<file path="src/rtl/distortion_core.sv">
// ---------------------------------------------------------------------------
// distortion_core
//   Three-stage streaming distortion datapath. It takes signed 16-bit audio
//   samples on a valid/ready stream and applies one of four modes using the
//   gain, threshold and mode settings captured with each sample. A single
//   advance enable stalls the whole pipeline when the output is held.
//
//   Build option: define DISTORTION_SOFTCLIP_EN to include the mode-2 soft
//   clipper. Without it, mode 2 passes samples through like mode 0.
//
// Ports
//   CLK          system clock, rising edge
//   RST_N        asynchronous active-low reset
//   gain         signed gain (values below 1 act as 1)
//   threshold    signed clip threshold for mode 3
//   mode         0 bypass, 1 gain+saturate, 2 soft clip, 3 threshold clip
//   in_sample    signed input sample
//   in_valid     input sample present
//   in_ready     input accepted this cycle
//   out_sample   signed processed sample
//   out_valid    out_sample valid
//   out_ready    downstream accepts out_sample
//   out_clipped  limiting altered this output sample
//   clip_count   saturating count of clipped samples transferred out
// ---------------------------------------------------------------------------
module distortion_core (
  input  logic               CLK,
  input  logic               RST_N,
  input  logic signed [15:0] gain,
  input  logic signed [31:0] threshold,
  input  logic        [1:0]  mode,
  input  logic signed [15:0] in_sample,
  input  logic               in_valid,
  output logic               in_ready,
  output logic signed [15:0] out_sample,
  output logic               out_valid,
  input  logic               out_ready,
  output logic               out_clipped,
  output logic        [15:0] clip_count
);

  // Saturate a 32-bit product into 16 bits; MSB of the result flags clipping.
  function automatic logic [16:0] sat16(input logic signed [31:0] v);
    if (v > 32'sd32767)       return {1'b1, 16'h7FFF};
    else if (v < -32'sd32768) return {1'b1, 16'h8000};
    else                      return {1'b0, v[15:0]};
  endfunction

  // Threshold limited to the representable positive range.
  function automatic logic signed [15:0] clamp_thr(input logic signed [31:0] t);
    if (t < 32'sd0)          return 16'sd0;
    else if (t > 32'sd32767) return 16'sh7FFF;
    else                     return t[15:0];
  endfunction

  // Symmetric limit of x to [-t, t], t already non-negative.
  function automatic logic signed [15:0] limit(input logic signed [15:0] x,
                                               input logic signed [15:0] t);
    if (x > t)       return t;
    else if (x < -t) return -t;
    else             return x;
  endfunction

`ifdef DISTORTION_SOFTCLIP_EN
  // Halve the magnitude above 16384. Magnitude is 17 bits so -32768 is exact.
  function automatic logic signed [15:0] soft_clip(input logic signed [15:0] x);
    logic [16:0] ax;
    logic [15:0] mag;
    ax = x[15] ? (~{1'b1, x} + 17'd1) : {1'b0, x};
    if (ax <= 17'd16384) return x;
    mag = 16'd16384 + 16'((ax - 17'd16384) >> 1);
    return x[15] ? -mag : mag;
  endfunction
`endif

  logic adv;

  logic               vld_p1_q, vld_p1_d;
  logic signed [15:0] sample_p1_q, sample_p1_d;
  logic signed [15:0] gain_p1_q, gain_p1_d;
  logic signed [31:0] thr_p1_q, thr_p1_d;
  logic        [1:0]  mode_p1_q, mode_p1_d;

  logic               vld_p2_q, vld_p2_d;
  logic signed [15:0] sample_p2_q, sample_p2_d;
  logic signed [31:0] raw_p2_q, raw_p2_d;
  logic signed [15:0] t_p2_q, t_p2_d;
  logic        [1:0]  mode_p2_q, mode_p2_d;

  logic               vld_p3_q, vld_p3_d;
  logic signed [15:0] sample_p3_q, sample_p3_d;
  logic               clipped_p3_q, clipped_p3_d;

  logic        [15:0] clip_count_q, clip_count_d;

  logic signed [15:0] geff_p1;
  logic signed [31:0] x_ext_p1, g_ext_p1;
  logic        [16:0] sat_p2;

  assign adv         = !vld_p3_q || out_ready;
  assign in_ready    = adv;
  assign out_valid   = vld_p3_q;
  assign out_sample  = sample_p3_q;
  assign out_clipped = clipped_p3_q;
  assign clip_count  = clip_count_q;

  always_comb begin
    // Stage 1: snapshot sample and settings
    vld_p1_d    = in_valid && adv;
    sample_p1_d = in_sample;
    gain_p1_d   = gain;
    thr_p1_d    = threshold;
    mode_p1_d   = mode;

    // Stage 2: raw result before limiting
    geff_p1  = (gain_p1_q < 16'sd1) ? 16'sd1 : gain_p1_q;
    x_ext_p1 = {{16{sample_p1_q[15]}}, sample_p1_q};
    g_ext_p1 = {{16{geff_p1[15]}}, geff_p1};
    vld_p2_d    = vld_p1_q;
    sample_p2_d = sample_p1_q;
    mode_p2_d   = mode_p1_q;
    t_p2_d      = clamp_thr(thr_p1_q);
    raw_p2_d    = x_ext_p1;
    case (mode_p1_q)
      2'd1: raw_p2_d = x_ext_p1 * g_ext_p1;
`ifdef DISTORTION_SOFTCLIP_EN
      2'd2: raw_p2_d = {{16{1'b0}}, soft_clip(sample_p1_q)};
`endif
      default: raw_p2_d = x_ext_p1;
    endcase

    // Stage 3: limit and flag clipping
    sat_p2       = sat16(raw_p2_q);
    vld_p3_d     = vld_p2_q;
    sample_p3_d  = sample_p2_q;
    clipped_p3_d = 1'b0;
    case (mode_p2_q)
      2'd1: begin
        sample_p3_d  = sat_p2[15:0];
        clipped_p3_d = sat_p2[16];
      end
`ifdef DISTORTION_SOFTCLIP_EN
      2'd2: begin
        sample_p3_d  = raw_p2_q[15:0];
        clipped_p3_d = (raw_p2_q[15:0] != sample_p2_q);
      end
`endif
      2'd3: begin
        sample_p3_d  = limit(sample_p2_q, t_p2_q);
        clipped_p3_d = (sample_p3_d != sample_p2_q);
      end
      default: begin
        sample_p3_d  = sample_p2_q;
        clipped_p3_d = 1'b0;
      end
    endcase

    clip_count_d = clip_count_q;
    if (vld_p3_q && out_ready && clipped_p3_q && (clip_count_q != 16'hFFFF))
      clip_count_d = clip_count_q + 16'd1;
  end

  always_ff @(posedge CLK or negedge RST_N) begin
    if (!RST_N) begin
      vld_p1_q     <= 1'b0;
      vld_p2_q     <= 1'b0;
      vld_p3_q     <= 1'b0;
      sample_p3_q  <= '0;
      clipped_p3_q <= 1'b0;
      clip_count_q <= '0;
    end else begin
      clip_count_q <= clip_count_d;
      if (adv) begin
        vld_p1_q     <= vld_p1_d;
        vld_p2_q     <= vld_p2_d;
        vld_p3_q     <= vld_p3_d;
        sample_p3_q  <= sample_p3_d;
        clipped_p3_q <= clipped_p3_d;
      end
    end
  end

  // Internal data stages carry no reset; their valids gate them.
  always_ff @(posedge CLK) begin
    if (adv) begin
      sample_p1_q <= sample_p1_d;
      gain_p1_q   <= gain_p1_d;
      thr_p1_q    <= thr_p1_d;
      mode_p1_q   <= mode_p1_d;
      sample_p2_q <= sample_p2_d;
      raw_p2_q    <= raw_p2_d;
      t_p2_q      <= t_p2_d;
      mode_p2_q   <= mode_p2_d;
    end
  end

endmodule

</file>
<file path="config.mk">
export PLATFORM = ihp-sg13g2
export DESIGN_NAME = distortion_core
export DESIGN_NICKNAME = d
export VERILOG_FILES = /design/src/rtl/distortion_core.sv
export SDC_FILE = /design/constraint.sdc
export NUM_CORES = 1
export LEC_CHECK = 0
export BUFFER_PORTS_ARGS = -buffer_cell sg13g2_buf_2
export CAP_MARGIN = 40
export CORE_MARGIN = 25
export CORE_UTILIZATION = 59
export CTS_CLUSTER_SIZE = 5
export DETAILED_ROUTE_END_ITERATION = 16
export MAX_ROUTING_LAYER = Metal4
export PLACE_DENSITY = 0.8
export SLEW_MARGIN = 20
export SYNTH_ARGS = -nofsm -noshare
export SYNTH_HDL_FRONTEND = slang
export SYNTH_SLANG_ARGS = --single-unit
export TNS_END_PERCENT = 1
</file>
<file path="constraint.sdc">
create_clock -name CLK -period 3.6 [get_ports CLK]
set_input_delay 0 -clock CLK [delete_from_list [all_inputs] [get_ports CLK]]
set_output_delay 0 -clock CLK [all_outputs]
set_load 0.005 [all_outputs]
</file>
==> run summary, run 1 <==
Status: finished with violations
Violated checks: fanout limit, setup timing
# setup viols final: 13
Drt via density: 6.26
Root Buffer: buf_8
Detailed-placement wirelength estimate: 85.3 mm
Final period util: 114%
Sequential area share after synthesis: 20.2%
Initial DRC Count: 2,724
CP max stage delay: 290 ps
Crit Path Class: flop to flop
Worst Hold Class: input pin to flop
Setup slack after layout: -512 ps
CTS tree: done
N_taps: 0
WL per Instance: 24.5 um
Area Overhead vs Synth: 23.4%
Critical Path Fanout Max: 6
Max Cap Viol: 0
Pre-antenna DRT Iters: 5
Top-level I/O count: 105
Hold WS: 146 ps
Grt Metal2 use: 35.4%
TritonCTS Buffers: 49
Final core utilization: 74.3%
WL final: 108 mm
CP dominant cell by count: o21ai_1
Final Hold Viols: 0
Tightest Pin Transition: 530 ps
Antenna diodes: 0
PortBufs: 104
NumNets Final: 4,453
Clock transition at path regs: 30 ps
Initial antenna violation count: 0
Residual DRC count: 0
Worst setup EP type: flop
Max-fanout violation count: 1
Post-route ant nets: 0
Synth top area share: 20.2%
Post-synthesis cell area: 40,400 sq um
Critical Path Source: gain_p1_q[4]
GP Congestion: 0.673
Placed inst area: 46,300 sq um
First-pass GRT wire length: 165 mm
GRT Metal4 Usage: 1.58%
Clock latency at the later pin of the worst-skew pair: 390 ps
Global route total overflow: 0
CP max stage cell: a221oi_1
Worst path bufs/invs: 4
Worst Clk Skew: 21.3 ps
Post-Syn Area per Cell: 12.1 sq um
CTS Sinks: 167
Slew Limit Fails: 0
Metal3 usage: 20.2%
Die X: 312 um
Synth area leaders: dfrbpq_1, xnor2_1, nand2_1, o21ai_1, a21oi_1
Max-slew headroom: 78.9%
Largest net degree at the start of global routing: 17
# rows: 68
Syn. warnings: 1
Vias after detailed routing: 27,500
RSZ-0062 raised after global routing: yes
RR Startpoint: gain_p1_q[4]
Syn Inst Count: 3,342
Initial Utilization: 60.2%
Count of unique library cells instantiated by Yosys: 40
Leading area contributor after synthesis: dfrbpq_1
Startpoint Class: flop
Core footprint: 67,100 sq um
Busiest grt layer: Metal2
Design Area, Final: 49,800 sq um
Min-delay src: gain[6]
Maximum clock rate: 243 MHz
CTS H-Tree Depth: 5
Synth Register Bits: 167
Req. time, crit path: 3860 ps
Total global-route track usage: 19.2%
WP data arrival: 4370 ps
Die area: 97,200 sq um
Predominant post-synthesis flop cell: dfrbpq_1
Number of global-route vias before repair: 25,100
Die Ht: 312 um
Share of cells above drive strength 1: 8.98%
Min cycle time layout: 4110 ps
Clock Path Buffers: 3
Crit-path leading delay family: compound AO/OA/AOI/OAI gates
-- routing by layer --
metal	up-vias	wire (um)	part of all wire [%]
Metal5	-	0	0
Metal4	0	13400	12
Metal3	2076	43700	41
Metal2	12200	50600	47
Metal1	13200	-	-
-- cells in the final DEF (no fill, tap or decap), types with 4 or more instances in the layout --
cell           Yosys  final
or2_1             47     47
dfrbpq_1         167    154
inv_1             67     74
mux2_1            78     76
o21ai_1          351    351
a21o_1            79     78
xnor2_1          390    390
a22oi_1           64     64
dfrbpq_2           0     13
nor4_2             1      4
a21oi_1          243    230
nor4_1            17     14
nand3_1           91     91
nand2b_1          80     78
nand2_2            2     12
buf_1            222    910
nand2_1          514    504
and3_1             9      8
nor2_1           263    252
nor2b_2            6     13
buf_16             5     17
and2_1            82     79
or4_1              4      4
buf_2             73    211
nand4_1           42     42
a21oi_2            9     22
nor2_2             2     13
nor3_2             3      8
buf_4             32     12
nor3_1            78     73
nor2b_1           56     49
dlygate4sd3_1      0     69
buf_8             34     57
a221oi_1          32     32
nand3b_1          50     50
and4_1             9      9
xor2_1           118    118
tiehi              1    131
or3_1             18     18
-- kinds of logic (layout without fill, tap and decap cells) --
logic type | Yosys count | after routing | synth area share (%)
flip-flops | 167 | 167 | 20.2
buffers and inverters | 434 | 1351 | 10.2
AND/OR/NAND/NOR | 1374 | 1374 | 28.6
other | 1 | 131 | 0.0180
XOR/XNOR | 508 | 508 | 18.2
multiplexers | 79 | 79 | 3.55
AO/OA/AOI/OAI | 779 | 779 | 19.0
-- layout make-up --
cell class / instances / area [sq um]
Inverter: 68 / 372
Clock buffer: 50 / 1510
Multi-Input combinational cell: 2740 / 28300
Fill cell: 3074 / 17300
Timing Repair Buffer: 1226 / 10400
Clock inverter: 7 / 38.1
Sequential cell: 167 / 8200
Tie cell: 131 / 951
-- cell usage after synthesis, drive strengths merged (64+ instances only) --
| library cell | number |
|---|---|
| a21o | 80 |
| a21oi | 252 |
| a22oi | 64 |
| and2 | 82 |
| buf | 366 |
| dfrbpq | 167 |
| inv | 68 |
| mux2 | 79 |
| nand2 | 516 |
| nand2b | 80 |
| nand3 | 91 |
| nor2 | 265 |
| nor3 | 81 |
| o21ai | 351 |
| xnor2 | 390 |
| xor2 | 118 |
-- worst min-delay path: stages --
cell and delay, ps:
dlygate4sd3_1 360, buf_2 70, nand2_1 30, o21ai_1 40
-- flip-flops by register name, summed over array words and instances, names as in the netlist, 16 cells and up --
name         cells
clip_count      16
sample_p1_q     16
raw_p2_q        31
t_p2_q          16
sample_p2_q     16
out_sample      16
thr_p1_q        32
gain_p1_q       16
-- path summary, 6_finish.rpt --
kind / to / cells after the start / slack, ps
max: raw_p2_q[29] / 29 / -510
min: gain_p1_q[6] / 4 / 150
max reg2reg: raw_p2_q[29] / 29 / -510
min reg2reg: raw_p2_q[0] / 2 / 280
max in group asynchronous: out_sample[11] / 4 / 2940
min in group asynchronous: clip_count[8] / 2 / 180
-- through the flow --
step	setup WS, ps	instances	setup TNS [ps]
4_1_cts	-308	4355	-1840
6_report	-512	4389	-4380
3_5_place_dp	-467	4200	-3500
5_1_grt	-805	4389	-9520
3_3_place_gp	-339	4200	-1730
2_1_floorplan	-92.8	3472	-107
-- what timing repair did --
item	4_1_cts	5_1_grt
endpoints found under the hold margin	79	0
gates cloned	0	0
gates resized for setup	48	51
pin swaps	51	86
setup buffers	29	34
setup endpoints to repair	12	29
hold buffers	69	0
Power of run 1 is left out: the tool's default activity adds up to more than one toggle a clock period on the data nets, which glitch-free logic cannot reach.
==> run 2, diff against run 1 <==
--- a/config.mk
+++ b/config.mk
@@ -5,14 +5,15 @@
 export SDC_FILE = /design/constraint.sdc
 export NUM_CORES = 1
 export LEC_CHECK = 0
+export ABC_AREA = 1
 export BUFFER_PORTS_ARGS = -buffer_cell sg13g2_buf_2
 export CAP_MARGIN = 40
 export CORE_MARGIN = 25
-export CORE_UTILIZATION = 59
+export CORE_UTILIZATION = 58
 export CTS_CLUSTER_SIZE = 5
 export DETAILED_ROUTE_END_ITERATION = 16
 export MAX_ROUTING_LAYER = Metal4
-export PLACE_DENSITY = 0.8
+export PLACE_DENSITY = 0.79
 export SLEW_MARGIN = 20
 export SYNTH_ARGS = -nofsm -noshare
 export SYNTH_HDL_FRONTEND = slang
==> run 2 against run 1 <==
The flow still finishes with violations (fanout limit, setup timing). Register-to-register slack worse by 1300 ps. Wire length is 4.3% higher. Critical path depth rose by 21. Via count down 3.2%. Area after synthesis decreased by 15%. Flip-flop and latch count stayed put. Cell count shrank 4.3%. Fmax down 24%. Critical endpoint is now raw_p2_q[30].
==> run summary, run 2 <==
Status: finished with violations
Violated checks: fanout limit, setup timing
RSZ-0062 raised after global routing: yes
Die X: 293 um
Metal4 Wirelength: 22.7 mm
N_taps: 0
Max-fanout violation count: 1
# setup viols final: 35
Worst setup EP type: flop
Post-Syn Area per Cell: 11.8 sq um
Share of cells above drive strength 1: 8.79%
NumNets Final: 4,264
Count leader, synth: nand2_1
WL per Instance: 26.7 um
CTS tree: done
Worst path bufs/invs: 7
Detailed-placement wirelength estimate: 71.8 mm
Antenna diodes: 0
Vias after detailed routing: 26,600
Top Registers: thr_p1_q (32), raw_p2_q (31)
Highest Signal Layer: Metal4
Sequential area share after synthesis: 23.9%
TritonCTS Buffers: 49
Final period util: 151%
Critical Path Fanout Max: 6
CTS H-Tree Depth: 5
PortBufs: 104
Initial DRC Count: 3,084
Synth area leaders: dfrbpq_1, xor2_1, nand2_1, xnor2_1, nor2_1
Die Ht: 293 um
Clock latency at the later pin of the worst-skew pair: 390 ps
Most common cell after layout, fill and taps aside: buf_1
Root Buffer: buf_8
# rows: 63
Clock transition at path regs: 50 ps
Leading area contributor after synthesis: dfrbpq_1
Residual DRC count: 0
Max-slew headroom: 74.6%
Global route total overflow: 0
Crit Path Class: flop to flop
Synth top area share: 23.9%
Drt via density: 6.33
Worst Hold Class: input pin to flop
CTS Sinks: 167
GP Congestion: 0.639
CP max stage delay: 250 ps
Pre-antenna DRT Iters: 8
Core footprint: 57,600 sq um
Area Overhead vs Synth: 34.0%
Maximum clock rate: 184 MHz
Initial Utilization: 59.4%
Largest net degree at the start of global routing: 17
Final core utilization: 79.6%
Fill cell count: 2,317
Synth Register Bits: 167
Tightest Pin Transition: 638 ps
Post-synthesis cell area: 34,200 sq um
Post-route ant nets: 0
TNS Setup: -26,590 ps
Worst Clk Skew: 20.4 ps
Min cycle time layout: 5430 ps
WP data arrival: 5690 ps
Hold WS: 33.1 ps
Final Hold Viols: 0
Syn. warnings: 1
First-pass GRT wire length: 162 mm
Wl on Metal2: 50.8 mm
Count of unique library cells instantiated by Yosys: 36
Total global-route track usage: 21.9%
Syn Inst Count: 2,905
Setup slack after layout: -1830 ps
Number of global-route vias before repair: 23,800
Slew Limit Fails: 0
Die area: 85,700 sq um
WL final: 112 mm
Crit-path leading delay family: simple AND/OR/NAND/NOR gates
Predominant post-synthesis flop cell: dfrbpq_1
CP dominant cell by count: nand2_2
WL Metal3: 38.7 mm
Top-level I/O count: 105
Initial antenna violation count: 0
Clock Path Buffers: 3
Req. time, crit path: 3850 ps
Commonest non-fill, non-tap cells in the layout: buf_1, nand2_1, nor2_1
Max Cap Viol: 0
Flip-flop count of the largest register after layout: 32
Largest reg by FF count: thr_p1_q
CP max stage cell: xnor2_1
Startpoint Class: flop
Most frequent cells after synthesis: nand2_1, nor2_1, inv_1
==> run 2: changes by cell type in the layout (fill, tap and decap cells not counted), moves of 45 or more <==
cell | previous run | this run
nand2_1 | 504 | 444
nor3_1 | 73 | 7
xnor2_1 | 390 | 218
buf_1 | 910 | 993
xor2_1 | 118 | 254
or2_1 | 47 | 2
nor2_1 | 252 | 346
nand2_2 | 12 | 64
o21ai_1 | 351 | 126
inv_1 | 74 | 301
buf_2 | 211 | 159
nand3_1 | 91 | 167
==> run 2: cells by family after synthesis <==
kind of cell	share of synthesized area (%)
simple gates	30.7
compound gates	14.4
xor+xnor	20.0
buf+inv	8.96
flops	23.9
mux	1.96
other cells	0.0212
==> run 2: cell type report <==
cell class / instances / area [sq um] / area share (%)
multi-input combinational: 2289 / 23100 / 50.3
timing repair buffer: 1252 / 10400 / 22.7
sequential: 167 / 8190 / 17.9
inverter: 304 / 1690 / 3.70
clock buffer: 49 / 1500 / 3.28
tie: 131 / 951 / 2.07
clock inverter: 7 / 38.1 / 0.0831
==> run 2: routing by layer <==
| layer | GRT usage (%) | vias up |
|---|---|---|
| Metal1 | - | 11800 |
| Metal2 | 41.8 | 11800 |
| Metal3 | 19.2 | 2963 |
| Metal4 | 5.34 | 0 |
| Metal5 | - | - |
==> run 2: through the flow <==
stage / setup slack [ps] / cells / area [sq um]
2_1_floorplan: -371 / 3035 / 35100
3_3_place_gp: -646 / 3991 / 42300
3_5_place_dp: -885 / 3991 / 42300
4_1_cts: -704 / 4176 / 45600
5_1_grt: -1970 / 4199 / 45800
6_report: -1830 / 4199 / 45800
==> run 2: worst min-delay path, cell delays in order <==
cell     delay, ps
buf_2           60
nand3_1        120
nor2_1          70
a21oi_1         90
==> run 2: worst paths after layout <==
| check | start | endpoint | slack [ps] | cells past startpoint |
|---|---|---|---|---|
| min reg2reg | clip_count[11] | clip_count[11] | 300 | 1 |
| min in group asynchronous | RST_N | out_sample[10] | 220 | 2 |
| max | gain_p1_q[6] | raw_p2_q[30] | -1830 | 50 |
| min | out_ready | clip_count[14] | 30 | 4 |
| max in group asynchronous | RST_N | vld_p2_q | 2570 | 5 |
| max reg2reg | gain_p1_q[6] | raw_p2_q[30] | -1830 | 50 |
==> run 2: timing repair <==
| item | CTS | global route |
|---|---|---|
| endpoints found under the hold margin | 72 | 0 |
| setup buffers | 61 | 23 |
| setup endpoints to repair | 17 | 37 |
| gates resized for setup | 44 | 15 |
| cloned | 0 | 0 |
| hold buffers | 68 | 0 |
| pin swaps | 62 | 32 |
Power of run 2 is left out for the same reason.
==> run 3, diff against run 2 <==
--- a/config.mk
+++ b/config.mk
@@ -9,11 +9,12 @@
 export BUFFER_PORTS_ARGS = -buffer_cell sg13g2_buf_2
 export CAP_MARGIN = 40
 export CORE_MARGIN = 25
-export CORE_UTILIZATION = 58
+export CORE_UTILIZATION = 59
+export CTS_BUF_LIST = sg13g2_buf_8
 export CTS_CLUSTER_SIZE = 5
 export DETAILED_ROUTE_END_ITERATION = 16
 export MAX_ROUTING_LAYER = Metal4
-export PLACE_DENSITY = 0.79
+export PLACE_DENSITY = 0.81
 export SLEW_MARGIN = 20
 export SYNTH_ARGS = -nofsm -noshare
 export SYNTH_HDL_FRONTEND = slang
==> run 3 against run 2 <==
The flow still finishes with violations (fanout limit, setup timing). Non-clock buffer count up 35. Register-to-register slack worse by 550 ps. Hold slack better by 28 ps. Global-route usage down 0.12 points. Sequential share of layout area about the same. Count of clock-buffer cells in the layout unchanged. Die area down 1.4%. Critical path depth down 7.
==> run summary, run 3 (synthesis results as in run 2) <==
Status: finished with violations
Violated checks: fanout limit, setup timing
CP max stage cell: nand4_1
PortBufs: 104
Final non-filler cell total: 4,235
WP data arrival: 6160 ps
Inst Count DP: 3,949
Die area: 84,500 sq um
Top-level I/O count: 105
Residual DRC count: 0
CTS H-Tree Depth: 5
Max-slew headroom: 74.1%
Worst Hold Class: input pin to flop
Design Area, Final: 45,900 sq um
Req. time, crit path: 3770 ps
Detailed-placement wirelength estimate: 71.3 mm
CP max stage delay: 390 ps
Core footprint: 57,200 sq um
CP dominant cell by count: nand2_2
Area Overhead vs Synth: 34.3%
Share of cells above drive strength 1: 9.99%
Final period util: 166%
First-pass GRT wire length: 161 mm
Critical Path Fanout Max: 4
NumNets Final: 4,299
Min cycle time layout: 5980 ps
Commonest non-fill, non-tap cells in the layout: buf_1, nand2_1, nor2_1
Clock transition at path regs: 40 ps
Placed inst area: 41,900 sq um
Number of global-route vias before repair: 23,600
Pre-antenna DRT Iters: 8
Max Cap Viol: 0
Global route total overflow: 0
Vias after detailed routing: 27,600
Initial Utilization: 59.8%
Total global-route track usage: 21.7%
Clock Path Buffers: 3
TNS Setup: -32,360 ps
Clock latency at the later pin of the worst-skew pair: 330 ps
Die X: 291 um
Final Hold Viols: 0
Top Registers: thr_p1_q (32), raw_p2_q (31)
Slew Limit Fails: 0
Initial DRC Count: 3,807
Setup slack after layout: -2380 ps
Startpoint Class: flop
# setup viols final: 22
Initial antenna violation count: 0
TritonCTS Buffers: 49
N_taps: 0
CTS Sinks: 167
Root Buffer: buf_8
Tightest Pin Transition: 650 ps
Max-fanout violation count: 1
Worst Clk Skew: 21.1 ps
Antenna diodes: 0
WL per Instance: 28.4 um
Flip-flop count of the largest register after layout: 32
Min-delay src: out_ready
Critical Path Source: gain_p1_q[5]
Post-route ant nets: 0
Hold WS: 61.1 ps
# rows: 63
RSZ-0062 raised after global routing: yes
Crit Path Class: flop to flop
Die Ht: 291 um
WL final: 120 mm
RR Startpoint: gain_p1_q[5]
Maximum clock rate: 167 MHz
Largest reg by FF count: thr_p1_q
Most common cell after layout, fill and taps aside: buf_1
GP Congestion: 0.655
Worst setup EP type: flop
Largest net degree at the start of global routing: 17
Fill cell count: 2,125
CTS tree: done
Drt via density: 6.51
==> run 3: final cells by class <==
cell class                 instances  area, sq um  share of cell area [%]
sequential                       167         8190                    17.8
inverter                         304         1700                    3.70
timing repair buffer            1287        10600                    23.1
clock buffer                      49         1160                    2.52
multi-input combinational       2289        23300                    50.7
clock inverter                     8         43.5                  0.0948
tie                              131          951                    2.07
==> run 3: worst paths after layout <==
kind,to,slack (ps),depth (start not counted)
min,out_clipped,60,3
max,raw_p2_q[27],-2380,43
min in group asynchronous,clip_count[13],300,2
max reg2reg,raw_p2_q[27],-2380,43
max in group asynchronous,out_sample[0],2660,4
min reg2reg,clip_count[9],290,1
==> run 3: stage by stage <==
step | setup WS, ps | utilization [%]
finish | -2380 | 80.4
global route | -2530 | 80.4
CTS | -676 | 79.3
detailed placement | -845 | 73.3
global placement | -539 | 73.3
floorplan | -371 | -
==> run 3: timing repair <==
item | 4_1_cts | 5_1_grt
resized for setup | 59 | 64
setup buffers | 111 | 51
pin swaps | 83 | 88
hold buffers | 68 | 0
endpoints found under the hold margin | 73 | 0
endpoints found under the setup margin | 15 | 33
==> run 3: routing by layer <==
layer	GRT usage, %	wire length (um)
Metal3	19.1	41900
Metal5	-	0
Metal4	5.52	27300
Metal2	41.2	51100
==> run 3: critical path, delay by kind of cell, from the launching register on <==
| family | cells | cell delay (ps) |
|---|---|---|
| and+or+nand+nor | 26 | 2830 |
| buffers and inverters | 5 | 580 |
| xor gates and xnor gates | 9 | 1900 |
| DFF | 1 | 230 |
| AOI/OAI and AO/OA | 3 | 300 |
Power of run 3 is left out for the same reason.
